===== src/rtl/bnn_uart_pkg.sv =====
// Shared UART definitions for the BNN controller serial link (transmit and receive sides).
package bnn_uart_pkg;

    typedef enum logic [2:0] {
        StIdle,
        StStart,
        StData,
        StParity,
        StStop
    } uart_state_e;

    localparam int unsigned UART_DATA_BITS  = 8;
    localparam logic        UART_IDLE_LEVEL = 1'b1;

endpackage


===== src/rtl/bnn_baud_gen.sv =====
// Bit-period timer: tick pulses on the last cycle of each CLKS_PER_BIT-cycle bit period.
module bnn_baud_gen #(
    parameter int unsigned CLKS_PER_BIT = 87
) (
    input  logic clk,
    input  logic rst_n,
    input  logic clear,
    output logic tick
);

    localparam int unsigned CntW = $clog2(CLKS_PER_BIT);
    localparam logic [CntW-1:0] LastCnt = CntW'(CLKS_PER_BIT - 1);

    logic [CntW-1:0] cnt_q;

    assign tick = !clear && (cnt_q == LastCnt);

    always_ff @(posedge clk or negedge rst_n) begin
        if (!rst_n) begin
            cnt_q <= '0;
        end else if (clear || tick) begin
            cnt_q <= '0;
        end else begin
            cnt_q <= cnt_q + 1'b1;
        end
    end

endmodule


===== src/rtl/bnn_uart_tx.sv =====
// UART transmitter with byte FIFO and CTS flow control; 8N1, or 8E1 when BNN_UART_PARITY_EN
// is defined.
module bnn_uart_tx
    import bnn_uart_pkg::*;
#(
    parameter int unsigned CLKS_PER_BIT = 87,
    parameter int unsigned FIFO_DEPTH   = 4
) (
    input  logic                          clk,
    input  logic                          rst_n,
    input  logic [7:0]                    tx_data,
    input  logic                          tx_valid,
    output logic                          tx_ready,
    input  logic                          cts_n,
    output logic                          tx,
    output logic                          busy,
    output logic [$clog2(FIFO_DEPTH):0]   fifo_count
);

    localparam int unsigned PtrW = $clog2(FIFO_DEPTH);
    localparam int unsigned CntW = PtrW + 1;
    localparam logic [CntW-1:0] FullCount = CntW'(FIFO_DEPTH);
    localparam logic [2:0] LastBit = 3'(UART_DATA_BITS - 1);

    logic [7:0]      mem_q [FIFO_DEPTH];
    logic [PtrW-1:0] wr_ptr_q, rd_ptr_q;
    logic [CntW-1:0] count_q;
    logic            push, pop;

    logic            cts_meta_q, cts_s_q;
    uart_state_e     state_q, state_d;
    logic [7:0]      data_q;
    logic [2:0]      bit_q, bit_d;
    logic            tx_q, tx_d;
    logic            tick, can_start;

    assign push       = tx_valid && tx_ready;
    assign tx_ready   = (count_q != FullCount);
    assign fifo_count = count_q;
    assign busy       = (state_q != StIdle) || (count_q != '0);
    assign tx         = tx_q;
    assign can_start  = (count_q != '0) && !cts_s_q;

    // Storage needs no reset: occupancy is tracked by count_q alone.
    always_ff @(posedge clk) begin
        if (push) begin
            mem_q[wr_ptr_q] <= tx_data;
        end
    end

    always_ff @(posedge clk or negedge rst_n) begin
        if (!rst_n) begin
            wr_ptr_q <= '0;
            rd_ptr_q <= '0;
            count_q  <= '0;
        end else begin
            if (push) begin
                wr_ptr_q <= wr_ptr_q + 1'b1;
            end
            if (pop) begin
                rd_ptr_q <= rd_ptr_q + 1'b1;
            end
            if (push && !pop) begin
                count_q <= count_q + 1'b1;
            end else if (pop && !push) begin
                count_q <= count_q - 1'b1;
            end
        end
    end

    always_ff @(posedge clk or negedge rst_n) begin
        if (!rst_n) begin
            cts_meta_q <= 1'b1;
            cts_s_q    <= 1'b1;
        end else begin
            cts_meta_q <= cts_n;
            cts_s_q    <= cts_meta_q;
        end
    end

    // Held in clear while idle, so the counter restarts at 0 on every frame start.
    bnn_baud_gen #(
        .CLKS_PER_BIT(CLKS_PER_BIT)
    ) u_baud_gen (
        .clk  (clk),
        .rst_n(rst_n),
        .clear(state_q == StIdle),
        .tick (tick)
    );

    always_comb begin
        state_d = state_q;
        bit_d   = bit_q;
        tx_d    = tx_q;
        pop     = 1'b0;
        case (state_q)
            StIdle: begin
                if (can_start) begin
                    state_d = StStart;
                    pop     = 1'b1;
                    tx_d    = 1'b0;
                end
            end
            StStart: begin
                if (tick) begin
                    state_d = StData;
                    bit_d   = '0;
                    tx_d    = data_q[0];
                end
            end
            StData: begin
                if (tick) begin
                    if (bit_q == LastBit) begin
`ifdef BNN_UART_PARITY_EN
                        state_d = StParity;
                        tx_d    = ^data_q;
`else
                        state_d = StStop;
                        tx_d    = UART_IDLE_LEVEL;
`endif
                    end else begin
                        bit_d = bit_q + 3'd1;
                        tx_d  = data_q[bit_d];
                    end
                end
            end
`ifdef BNN_UART_PARITY_EN
            StParity: begin
                if (tick) begin
                    state_d = StStop;
                    tx_d    = UART_IDLE_LEVEL;
                end
            end
`endif
            StStop: begin
                if (tick) begin
                    if (can_start) begin
                        state_d = StStart;
                        pop     = 1'b1;
                        tx_d    = 1'b0;
                    end else begin
                        state_d = StIdle;
                        tx_d    = UART_IDLE_LEVEL;
                    end
                end
            end
            default: begin
                state_d = StIdle;
                tx_d    = UART_IDLE_LEVEL;
            end
        endcase
    end

    always_ff @(posedge clk or negedge rst_n) begin
        if (!rst_n) begin
            state_q <= StIdle;
            bit_q   <= '0;
            tx_q    <= UART_IDLE_LEVEL;
            data_q  <= '0;
        end else begin
            state_q <= state_d;
            bit_q   <= bit_d;
            tx_q    <= tx_d;
            if (pop) begin
                data_q <= mem_q[rd_ptr_q];
            end
        end
    end

endmodule


===== config.mk =====
export PLATFORM = ihp-sg13g2
export DESIGN_NAME = bnn_uart_tx
export DESIGN_NICKNAME = d
export VERILOG_FILES = /design/src/rtl/bnn_uart_pkg.sv /design/src/rtl/bnn_baud_gen.sv /design/src/rtl/bnn_uart_tx.sv
export SDC_FILE = /design/constraint.sdc
export NUM_CORES = 1
export LEC_CHECK = 0
export CAP_MARGIN = 20
export CORE_AREA = 18 18 119 122
export DETAILED_ROUTE_END_ITERATION = 7
export DIE_AREA = 0 0 137 140
export DONT_BUFFER_PORTS = 1
export GPL_TIMING_DRIVEN = 1
export PLACE_DENSITY = 0.84
export SLEW_MARGIN = 20
export SYNTH_ARGS = -nofsm -noshare
export SYNTH_HDL_FRONTEND = slang
export SYNTH_SLANG_ARGS = --single-unit
export TNS_END_PERCENT = 50

===== constraint.sdc =====
create_clock -name clk -period 1.1 [get_ports clk]
set_clock_uncertainty 0.05 [all_clocks]
set_input_delay 0.11 -clock clk [delete_from_list [all_inputs] [get_ports clk]]
set_output_delay 0.11 -clock clk [all_outputs]
set_load 0.005 [all_outputs]

After elaboration in Yosys (flattened, before gate mapping)
Memory sizes are Yosys's and may differ from the RTL's. A register that Yosys moved wholly into a read port is not among the register bits. Index checks and enable logic that the tools add are counted.

Bits of input ports: 12. ROM bits: 0. Logic and storage cells: 77. Memories: 1. Flip-flop bits (word level): 23. RAM bits: 32. Latch bits: 0. Output and inout bits: 6.

Equal/unequal tests: 12. Add/subtract/negate cells: 6. Shift operators: 0. Magnitude comparators: 1. Divide/modulo/power cells: 0. $mul: 0. Bitwise operators: 0. Reduce and logical (&&, ||, !) cells: 20. Muxes and demuxes: 28.

Memories: mem_q (words 4, bits a word 8, rd ports 1, clocked after memory_dff 1, wr ports 1, line bnn_uart_tx.sv:25) `logic [7:0] mem_q [FIFO_DEPTH];`.

Operator list (count): 3-bit 2-to-1 mux (10); 1-bit 2-to-1 mux (12); 3-bit one-hot mux with 4 select lines (1); 4-bit AND reduction (2); 7-bit by 1-bit adder with 7-bit output (second input constant) (1); 7-bit equality test (second input constant) (1); 7-bit 2-to-1 mux (1); 3-bit by 1-bit adder with 3-bit output (second input constant) (2); 3-bit equality test (second input constant) (2); 2-bit by 1-bit inequality test with 1-bit output (second input constant) (3); 2-bit inequality test (second input constant) (3); 3-bit one-hot mux with 2 select lines (1); 3-bit nonzero test (2); 1-bit logical AND (5); 1-bit logical NOT (5); 5-bit AND reduction (1); 2-bit by 1-bit adder with 2-bit output (second input constant) (2); 3-bit by 4-bit less-than comparator with 1-bit output (second input constant) (1); 1-bit one-hot mux with 4 select lines (1); 2-bit nonzero test (2); 1-bit binary-select mux with 3-bit select (1); 3-bit by 1-bit equality test with 1-bit output (second input constant) (1); 3-bit by 2-bit equality test with 1-bit output (second input constant) (1); 3-bit logical NOT (1); other kinds (4) (5).

Logic depth before layout (Yosys ltp)
Gate-level depths: netlist of run 1.

Depth in word-level cells: 8. Depth in mapped cells: 7. Depth with buffers taken out: 5.

Hierarchy
Synthesis of run 1 repeated with hierarchy kept, for this count alone.

Cells, all modules: 241. Area, all modules: 5392.3 um2.

By module, submodules not included: bnn_uart_tx (seq. area each 2743.4 um2, cells each 206, times used 1, area each 4748.2 um2); bnn_baud_gen (seq. area each 342.9 um2, cells each 35, times used 1, area each 644.1 um2).

Least setup slack after synthesis of run 1
Ideal clock, no wire load.

Path type: register -> register. From: register u_baud_gen.cnt_q[0]. To: register tx_q, in the netlist tx. Library setup time: 0.122 ns. Path slack: -0.044 ns. Clock period less this slack: 1.144 ns. Arrival time: 0.972 ns. Cell stages (with the launch flop): 7. Cell sequence: dfrbpq_1 nand2b_2 or4_1 buf_4 o21ai_1 and3_1 mux2_1.

Cells in the longest elaborated chain, start to end: 4.

Ends and longest elaborated chain: start, declared (line bnn_baud_gen.sv:14) `logic [CntW-1:0] cnt_q;`; start signal, assigned (line bnn_baud_gen.sv:24) `cnt_q <= cnt_q + 1'b1;`; 7-bit equality test (*) (line bnn_baud_gen.sv:16) `assign tick = !clear && (cnt_q == LastCnt);`; 1-bit logical AND (*) (line bnn_baud_gen.sv:16); 2-bit by 1-bit inequality test with 1-bit output (no source line); 4-bit AND reduction (no source line) (*); end signal, assigned (line bnn_uart_tx.sv:163) `tx_q <= tx_d;`; end, declared (line bnn_uart_tx.sv:34) `logic tx_q, tx_d;`.

Every way passes the cells marked *; elsewhere a longest branch is shown, timed or not. A chain may end at the register's enable or synchronous reset.

Worst setup path in the final report of run 1
From: register u_baud_gen.cnt_q[5]. To: register state_q[2].

Cells in the longest elaborated chain, start to end: 4.

Ends and longest elaborated chain: 7-bit equality test (*) (line bnn_baud_gen.sv:16); 1-bit logical AND (*) (line bnn_baud_gen.sv:16); 2-bit by 1-bit inequality test with 1-bit output (no source line); 5-bit AND reduction (no source line) (*); end signal, assigned (line bnn_uart_tx.sv:156) `state_q <= StIdle;`; end signal, assigned (line bnn_uart_tx.sv:161) `state_q <= state_d;`; end, declared (line bnn_uart_tx.sv:31) `uart_state_e state_q, state_d;`.

Marks and branches as above.

==> impl_metrics.csv, run 1 <==
group,metric,value,unit
pwr,p_clk_share,20.6,%
finish,nNetsFinal,356,
detailed_routing,drtPass1Iterations,4,
cts,cts_buffers,17,
timing,clock.fmax,865,MHz
grt,grt_max_degree,32,
grt,grt_use_total,6.61,%
die,fp.dieH,140,µm
placed_design,portBuffers,0,
finish,final_util,66.0,%
pwr,powerDensity,1360,mW/mm²
placed_design,pre_cts_slack,-0.109,ns
pwr,swShare,22.0,%
finish,final_cell_mix,"dfrbpq_1, buf_1, mux2_1, tiehi, buf_8",
grt,grt_pass1_wl,14100,µm
critical_path,worstPathMaxFanout,6,
placed_design,dp_cells,295,
synthesis,netlist_area,0.00540,mm²
synthesis,ys.warnings.count,1,
synthesis,netlist_instances,240,
synthesis,synth_area_leaders,"dfrbpq_1, mux2_1, mux4_1",
timing,relSlewSlack,91.1,%
job,max-cap-violations,0,
critical_path,worstSetupStartpointType,"flip-flop",
pwr,leakagePower,273,nW
die,die_x,137,µm
grt,grt_pass1_vias,2154,
cts,clk_pin_slew_worst_paths,0.03,ns
detailed_routing,route.vias.total,2080,
pwr,p_sw,2.02,mW
placed_design,place_hpwl,5930,µm
finish,diodes,0,
placed_design,routabilityCongestion,0.460,
die,rows,27,
cts,clock-sinks,63,
timing,final_max_slew_viol_count,0,
detailed_routing,drc,0,
timing,finalCriticalPeriod,1.16,ns
finish,final_common_cell,"dfrbpq_1",
die,io-pin-count,18,
timing,rsz0062_at_grt,"yes",
synthesis,ys_seq_elements,63,
detailed_routing,viasPerCell,5.83,
pwr,ir_drop,7690,µV
synthesis,ys_types,34,
detailed_routing,first_iter_violations,131,
detailed_routing,ant_nets,0,
die,die_area,0.0192,mm²
timing,finalSetupViolations,16,
cts,tritoncts,"built",
run_status,failed_checks,"fanout limit, setup timing",
detailed_routing,wl_per_cell,24.6,µm
pwr,finalPower,9.19,mW
synthesis,yosysTopAreaCell,"dfrbpq_1",
synthesis,synth_ff_type,"dfrbpq_1",
detailed_routing,wirelength,8770,µm
cts,htreeDepth,4,
grt,antenna_found_initial,0,
min_path,hp-class,"input port to flip-flop",
die,nWellTaps,0,
pwr,p_int,7.17,mW
cts,cts_root_buffer,"buf_4",
finish,fillCellCount,446,
run_status,status,"complete, but fails checks",
cts,insertion_delay,0.33,ns
timing,postLayoutSetupSlackWorst,-0.0564,ns
critical_path,endpoint_kind,"flip-flop",
synthesis,seq_area_frac_synth,57.1,%
synthesis,post_synth.cell_area_avg,22.5,µm²
finish,syn_to_final_growth,25.1,%
die,initial_utilization,52.8,%
finish,drive_gt1_share,12.9,%
pwr,combPwrFrac,26.1,%
finish,stdcell_count,357,
critical_path,path_class,"flip-flop to flip-flop",
cts,clockBufferDepth,2,
timing,drv_fanout,1,
die,coreArea,0.0102,mm²
pwr,p_seq_share,53.3,%
synthesis,synth_top_area_share,57.1,%
critical_path,arrival,1.30,ns
timing,period_share,105,%
timing,whs,0.142,ns
critical_path,crit_required,1.25,ns
timing,hold_viol_final,0,
timing,worst_slew_pin_slew,0.223,ns
grt,overflow,0,
[power by group through the flow]
stage          logic (mW)  clock network, mW  registers (mW)
2_1_floorplan        1.72                  0            4.76
3_5_place_dp         2.21                  0            4.92
6_report             2.40               1.89            4.90
3_3_place_gp         2.12                  0            4.87
4_1_cts              2.33               1.92            4.91
5_1_grt              2.60               2.04            4.99
[per-stage QoR]
stage	TNS (ns)	instance area, µm²
3_5_place_dp	-0.916	5860
5_1_grt	-2.58	6760
4_1_cts	-0.879	6660
3_3_place_gp	-0.0395	5860
6_report	-0.717	6760
2_1_floorplan	-0.0328	5640
[metal layers]
| layer | vias up | track usage (%) | share of wire (%) | routed length, µm |
|---|---|---|---|---|
| Metal1 | 1105 | - | - | - |
| Metal3 | 44 | 8.79 | 39 | 3380 |
| Metal5 | - | 0 | 0.24 | 21 |
| Metal4 | 2 | 0.272 | 3.2 | 281 |
| Metal2 | 929 | 18.9 | 58 | 5080 |
[critical path, cell delays in order, from the launching register on]
cell	delay [ns]
dfrbpq_1	0.18
nand2b_1	0.10
or4_1	0.24
buf_8	0.10
o21ai_1	0.05
buf_2	0.11
nand4_1	0.11
a22oi_1	0.09
[registers in the layout, indices dropped and copies added, names as in the netlist]
name              flops
mem_q                32
data_q                8
u_baud_gen.cnt_q      7
bit_q                 3
fifo_count            3
state_q               3
rd_ptr_q              2
wr_ptr_q              2
cts_meta_q            1
cts_s_q               1
tx                    1
[cell usage after synthesis (2+ instances only)]
master,instances
a22oi_1,3
nor2_1,13
nor2b_1,4
mux4_1,8
dfrbpq_1,63
a21oi_1,6
buf_1,6
nor3_1,2
nor4_1,2
xor2_1,4
buf_4,2
nand2_1,13
nand4_1,2
or2_1,2
a221oi_1,4
o21ai_1,9
and2_1,6
nand2b_1,4
nor3_2,2
mux2_1,43
xnor2_1,9
a21oi_2,2
nand3_1,10
inv_1,11
[final timing paths]
path                                          startpoint                             to  slack (ns)  depth (start not counted)
setup reg to reg           u_baud_gen.cnt_q[5]$_DFF_PN0_         state_q[2]$_DFFE_PN0P_       -0.06                          7
min in group asynchronous                          rst_n  u_baud_gen.cnt_q[6]$_DFF_PN0_        0.37                          2
max in group asynchronous                          rst_n          data_q[4]$_DFFE_PN0P_        0.11                          4
setup / recovery           u_baud_gen.cnt_q[5]$_DFF_PN0_         state_q[2]$_DFFE_PN0P_       -0.06                          7
hold / removal                                     cts_n           cts_meta_q$_DFF_PN1_        0.14                          2
hold reg to reg                     cts_meta_q$_DFF_PN1_              cts_s_q$_DFF_PN1_        0.15                          0
[repair_timing]
item | CTS | global route
setup buffers | 9 | 6
pin swaps | 6 | 6
endpoints found under the hold margin | 67 | 0
hold buffers | 11 | 0
resized for setup | 8 | 5
setup endpoints to repair | 33 | 59
[kinds of logic after synthesis]
kind of cell	after synthesis	share of synthesized area (%)
XOR/XNOR	13	3.49
AND/OR/NAND/NOR	66	11.1
multiplexers	51	20.1
AO/OA/AOI/OAI	25	4.97
buffers and inverters	21	3.06
other	1	0.134
flip-flops	63	57.1
[area by class of cell]
cell class	instances	area [µm²]	share of cell area, %
flip-flops and latches	63	3090	45.7
multi-input cells	155	2200	32.5
repair buffers	64	677	10.0
clock buffers	31	494	7.30
tie cells	32	232	3.44
inverters	11	59.9	0.886
clock inverters	1	5.44	0.0806
No activity file was read; power rests on OpenSTA's default activity.
==> run 2, diff against run 1 <==
--- a/config.mk
+++ b/config.mk
@@ -6,9 +6,11 @@
 export NUM_CORES = 1
 export LEC_CHECK = 0
 export CAP_MARGIN = 20
-export CORE_AREA = 18 18 119 122
+export CELL_PAD_IN_SITES_DETAIL_PLACEMENT = 0
+export CELL_PAD_IN_SITES_GLOBAL_PLACEMENT = 1
+export CORE_AREA = 18 18 127 130
 export DETAILED_ROUTE_END_ITERATION = 7
-export DIE_AREA = 0 0 137 140
+export DIE_AREA = 0 0 145 148
 export DONT_BUFFER_PORTS = 1
 export GPL_TIMING_DRIVEN = 1
 export PLACE_DENSITY = 0.84
==> run 2 against run 1 <==
  * The run still ends with fanout limit, setup timing unresolved
  * Die area grew 12%
  * Sequential share of layout area is essentially flat
  * Non-clock buffer count grew 2
  * Total power shrank 0.50%
  * Largest cell class unchanged
  * Register-to-register slack lost 0.02 ns
  * Clock power is essentially flat
==> impl_metrics.csv, run 2 (synthesis results as in run 1) <==
group,metric,value,unit
run_status,status,"complete, but fails checks",
run_status,failed_checks,"fanout limit, setup timing",
finish,largest_register_ffs,32,
cts,cts_buffers,17,
die,nWellTaps,0,
critical_path,crit_chain,"nand2b_1 > or4_1 > buf_1 > a21oi_2 > buf_8 > mux2_1",
cts,htreeDepth,4,
detailed_routing,wirelength,8110,µm
pwr,finalPower,9.15,mW
timing,worst_slew_pin_slew,0.228,ns
timing,fin_setup_tns,-0.950,ns
critical_path,worstSetupStartpointType,"flip-flop",
die,coreArea,0.0119,mm²
finish,syn_to_final_growth,25.2,%
pwr,leakagePower,363,nW
finish,final_cell_mix,"dfrbpq_1, buf_1, mux2_1, tiehi, buf_8",
critical_path,endpoint_kind,"flip-flop",
detailed_routing,viasPerCell,5.59,
min_path,min_to,"cts_meta_q$_DFF_PN1_",
timing,hold_viol_final,0,
finish,drive_gt1_share,11.7,%
detailed_routing,drc,0,
finish,final_common_cell,"dfrbpq_1",
min_path,hp-class,"input port to flip-flop",
placed_design,dpl-instance-area,0.00591,mm²
cts,clk_pin_slew_worst_paths,0.03,ns
critical_path,reg2reg_to,"data_q[5]$_DFFE_PN0P_",
finish,top_register,"mem_q",
placed_design,portBuffers,0,
grt,grt_max_degree,32,
placed_design,place_hpwl,5500,µm
grt,grt_use_total,5.48,%
cts,clockBufferDepth,2,
timing,whs,0.139,ns
detailed_routing,drtPass1Iterations,4,
critical_path,arrival,1.34,ns
critical_path,crit_buf_inv,2,
timing,clock.fmax,850,MHz
critical_path,reg2reg_slack,-0.08,ns
critical_path,worstPathMaxFanout,8,
grt,grt_pass1_vias,2120,
timing,relSlewSlack,90.9,%
finish,nNetsFinal,358,
critical_path,crit_start,"u_baud_gen.cnt_q[5]$_DFF_PN0_",
finish,diodes,0,
min_path,hold_start,"cts_n",
cts,insertion_delay,0.33,ns
critical_path,critPathSlowestCell,"or4_1",
critical_path,r2r_start,"u_baud_gen.cnt_q[5]$_DFF_PN0_",
detailed_routing,wl_per_cell,22.7,µm
timing,rsz0062_at_grt,"yes",
die,die_x,145,µm
min_path,min_delay_path_depth,2,
die,initial_utilization,45.4,%
finish,final_cell_area,0.00676,mm²
timing,period_share,107,%
detailed_routing,ant_nets,0,
timing,finalSetupViolations,18,
detailed_routing,first_iter_violations,87,
critical_path,path_class,"flip-flop to flip-flop",
finish,fillCellCount,631,
critical_path,crit_required,1.26,ns
finish,reg.largest.list,"mem_q: 32 flops, data_q: 8 flops, u_baud_gen.cnt_q: 7 flops",
pwr,ir_drop,8350,µV
die,die_area,0.0215,mm²
critical_path,reg2reg_depth,6,
cts,cts_root_buffer,"buf_4",
finish,multiInputGateArea,0.00218,mm²
timing,finalCriticalPeriod,1.18,ns
detailed_routing,route.vias.total,2002,
job,max-cap-violations,0,
finish,final_util,56.9,%
pwr,powerDensity,1350,mW/mm²
critical_path,slowest_delay,0.27,ns
timing,drv_fanout,1,
cts,tritoncts,"built",
timing,final_max_slew_viol_count,0,
placed_design,routabilityCongestion,0.457,
finish,regArea,0.00309,mm²
cts,clock-sinks,63,
critical_path,cp_top_family,"simple AND/OR/NAND/NOR gates",
grt,grt_pass1_wl,13000,µm
die,fp.dieH,148,µm
die,rows,29,
grt,overflow,0,
grt,antenna_found_initial,0,
timing,postLayoutSetupSlackWorst,-0.0764,ns
die,io-pin-count,18,
[run 2: through the flow]
stage / worst slack, ns / instances
floorplan: -0.0328 / 271
global placement: -0.0582 / 299
detailed placement: -0.0825 / 299
CTS: -0.0899 / 345
global route: -0.149 / 358
finish: -0.0764 / 358
[run 2: worst max path at each step]
| stage | slack, ns | to | cells past startpoint |
|---|---|---|---|
| after global routing | -0.15 | fifo_count[1]$_DFFE_PN0P_ | 6 |
| after CTS | -0.09 | fifo_count[1]$_DFFE_PN0P_ | 6 |
| after detailed placement | -0.08 | fifo_count[1]$_DFFE_PN0P_ | 6 |
| after floorplan | -0.03 | tx$_DFFE_PN1P_ | 6 |
| final | -0.08 | data_q[5]$_DFFE_PN0P_ | 6 |
| after global placement | -0.06 | bit_q[1]$_DFFE_PN0P_ | 6 |
[run 2: final cells by class]
class | instances | share of cell area, %
Clock inverter | 1 | 0.0805
Tie cell | 32 | 3.44
Multi-Input combinational cell | 155 | 32.2
Inverter | 11 | 0.913
Timing Repair Buffer | 66 | 10.5
Sequential cell | 63 | 45.7
Clock buffer | 30 | 7.19
[run 2: repair_timing]
item | 4_1_cts | 5_1_grt
gates cloned | 0 | 0
pin swaps | 10 | 8
setup buffers | 3 | 9
hold endpoints to repair | 68 | 1
gates resized for setup | 3 | 6
hold buffers | 12 | 1
endpoints found under the setup margin | 20 | 55
[run 2: layer usage]
layer / wire [µm] / vias to the layer above / GRT usage [%] / part of all wire (%)
Metal5: 0 / - / 0 / 0
Metal4: 58 / 0 / 0 / 0.72
Metal3: 3310 / 15 / 8.02 / 41
Metal2: 4740 / 888 / 14.9 / 58
Metal1: - / 1099 / - / -
[run 2: report_power, final]
part,internal (mW),total [mW],switching (mW)
clock,1.23,1.91,0.683
combinational,1.50,2.35,0.853
sequential,4.45,4.88,0.429
total,7.18,9.15,1.97
==> run 3, diff against run 2 <==
--- a/config.mk
+++ b/config.mk
@@ -8,12 +8,12 @@
 export CAP_MARGIN = 20
 export CELL_PAD_IN_SITES_DETAIL_PLACEMENT = 0
 export CELL_PAD_IN_SITES_GLOBAL_PLACEMENT = 1
-export CORE_AREA = 18 18 127 130
+export CORE_AREA = 18 18 137 140
 export DETAILED_ROUTE_END_ITERATION = 7
-export DIE_AREA = 0 0 145 148
+export DIE_AREA = 0 0 155 158
 export DONT_BUFFER_PORTS = 1
 export GPL_TIMING_DRIVEN = 1
-export PLACE_DENSITY = 0.84
+export PLACE_DENSITY = 0.74
 export SLEW_MARGIN = 20
 export SYNTH_ARGS = -nofsm -noshare
 export SYNTH_HDL_FRONTEND = slang
==> run 3 against run 2 <==
  * The run still ends with fanout limit, setup timing unresolved
  * Routed wire length rose by 1.9%
  * Maximum frequency rose by 1.8%
  * Largest power group unchanged
  * Core utilization fell by 10 points
  * Via count fell by 0.45%
  * Critical endpoint is now fifo_count[2]$_DFFE_PN0P_
  * Highest routed layer is now Metal3
  * Combinational power fell by 2%
  * Clock-buffer cell count rose by 1
  * Cell count fell by 1.4%
  * Clock power barely moved
  * Non-clock buffer count fell by 6
==> impl_metrics.csv, run 3 (synthesis results as in run 1) <==
group,metric,value,unit
detailed_routing,wl_per_cell,23.4,µm
pwr,leakagePower,525,nW
critical_path,worstSetupStartpointType,"flip-flop",
placed_design,routabilityCongestion,0.456,
timing,worst_slew_pin_slew,0.237,ns
grt,grt_pass1_vias,2142,
min_path,hp-class,"flip-flop to flip-flop",
finish,drive_gt1_share,12.2,%
finish,final_common_cell,"dfrbpq_1",
finish,nNetsFinal,352,
pwr,finalPower,9.11,mW
finish,syn_to_final_growth,24.2,%
finish,largest_register_ffs,32,
grt,grt_max_degree,32,
finish,fillCellCount,806,
finish,final_cell_mix,"dfrbpq_1, buf_1, mux2_1, tiehi, buf_8",
detailed_routing,route.vias.total,1993,
finish,diodes,0,
die,coreArea,0.0143,mm²
placed_design,pre_cts_slack,-0.0578,ns
critical_path,crit_required,1.24,ns
grt,grt_use_total,4.99,%
die,die_x,155,µm
cts,insertion_delay,0.33,ns
pwr,ir_drop,10500,µV
grt,antenna_found_initial,0,
timing,postLayoutSetupSlackWorst,-0.0557,ns
placed_design,dpl-instance-area,0.00592,mm²
job,max-cap-violations,0,
pwr,powerDensity,1360,mW/mm²
timing,finalSetupViolations,18,
finish,reg.largest.list,"mem_q: 32 flops, data_q: 8 flops, u_baud_gen.cnt_q: 7 flops",
detailed_routing,first_iter_violations,67,
detailed_routing,ant_nets,0,
detailed_routing,wirelength,8260,µm
placed_design,portBuffers,0,
die,io-pin-count,18,
critical_path,arrival,1.30,ns
timing,drv_fanout,1,
detailed_routing,drtPass1Iterations,4,
timing,relSlewSlack,90.6,%
timing,hold_viol_final,0,
timing,clock.fmax,865,MHz
cts,clk_pin_slew_worst_paths,0.03,ns
placed_design,place_hpwl,5510,µm
cts,clock-sinks,63,
run_status,status,"complete, but fails checks",
cts,cts_buffers,17,
timing,final_max_slew_viol_count,0,
finish,stdcell_count,353,
run_status,failed_checks,"fanout limit, setup timing",
timing,period_share,105,%
critical_path,path_class,"flip-flop to flip-flop",
detailed_routing,viasPerCell,5.65,
die,die_area,0.0245,mm²
timing,rsz0062_at_grt,"yes",
grt,overflow,0,
detailed_routing,drc,0,
finish,top_register,"mem_q",
grt,grt_pass1_wl,13400,µm
cts,clockBufferDepth,2,
timing,whs,0.142,ns
cts,cts_root_buffer,"buf_4",
cts,tritoncts,"built",
placed_design,dp_cells,300,
critical_path,worstPathMaxFanout,5,
cts,htreeDepth,4,
die,nWellTaps,0,
die,fp.dieH,158,µm
die,initial_utilization,37.7,%
die,rows,32,
finish,final_cell_area,0.00671,mm²
critical_path,reg2reg_slack,-0.06,ns
critical_path,endpoint_kind,"flip-flop",
timing,finalCriticalPeriod,1.16,ns
[run 3: what timing repair did]
| item | 4_1_cts | 5_1_grt |
|---|---|---|
| setup endpoints to repair | 16 | 33 |
| setup buffers | 2 | 3 |
| pin swaps | 4 | 3 |
| endpoints found under the hold margin | 67 | 0 |
| hold buffers | 11 | 0 |
| resized for setup | 5 | 5 |
[run 3: critical path, stage by stage (launching register included)]
cell      delay, ns
dfrbpq_1       0.17
nand2b_1       0.09
buf_1          0.07
buf_1          0.06
nor4_1         0.18
o21ai_1        0.11
buf_4          0.10
and2_1         0.07
a221oi_1       0.11
[run 3: area by class of cell]
type	instances	area (µm²)	area share [%]
inverter	11	59.9	0.892
clock buffer	31	494	7.36
multi-input combinational	155	2160	32.2
timing repair buffer	60	666	9.92
sequential	63	3090	46.1
tie	32	232	3.46
clock inverter	1	5.44	0.0811
[run 3: power breakdown]
part	switching [mW]	total, mW	internal [mW]
Combinational	0.838	2.31	1.47
Clock	0.690	1.93	1.24
Sequential	0.417	4.87	4.45
[run 3: per-stage QoR]
stage               TNS [ns]  utilization, %
global placement     -0.0715            41.3
CTS                    -1.46            46.3
floorplan            -0.0328               -
global route           -1.93            46.8
detailed placement    -0.582            41.3
finish                -0.366            46.8
[run 3: final timing paths]
path	startpoint	to	cells after the start
min reg2reg	cts_meta_q$_DFF_PN1_	cts_s_q$_DFF_PN1_	0
min in group asynchronous	rst_n	u_baud_gen.cnt_q[6]$_DFF_PN0_	2
min	cts_meta_q$_DFF_PN1_	cts_s_q$_DFF_PN1_	0
max	u_baud_gen.cnt_q[5]$_DFF_PN0_	fifo_count[2]$_DFFE_PN0P_	8
max in group asynchronous	rst_n	u_baud_gen.cnt_q[5]$_DFF_PN0_	3
max reg2reg	u_baud_gen.cnt_q[5]$_DFF_PN0_	fifo_count[2]$_DFFE_PN0P_	8
[run 3: layer usage]
layer / share of wire [%] / wire (µm) / vias up / global-route usage (%)
Metal1: - / - / 1090 / -
Metal2: 56 / 4610 / 903 / 12.5
Metal3: 44 / 3650 / 0 / 8.00
Metal4: 0 / 0 / 0 / 0
Metal5: 0 / 0 / - / 0
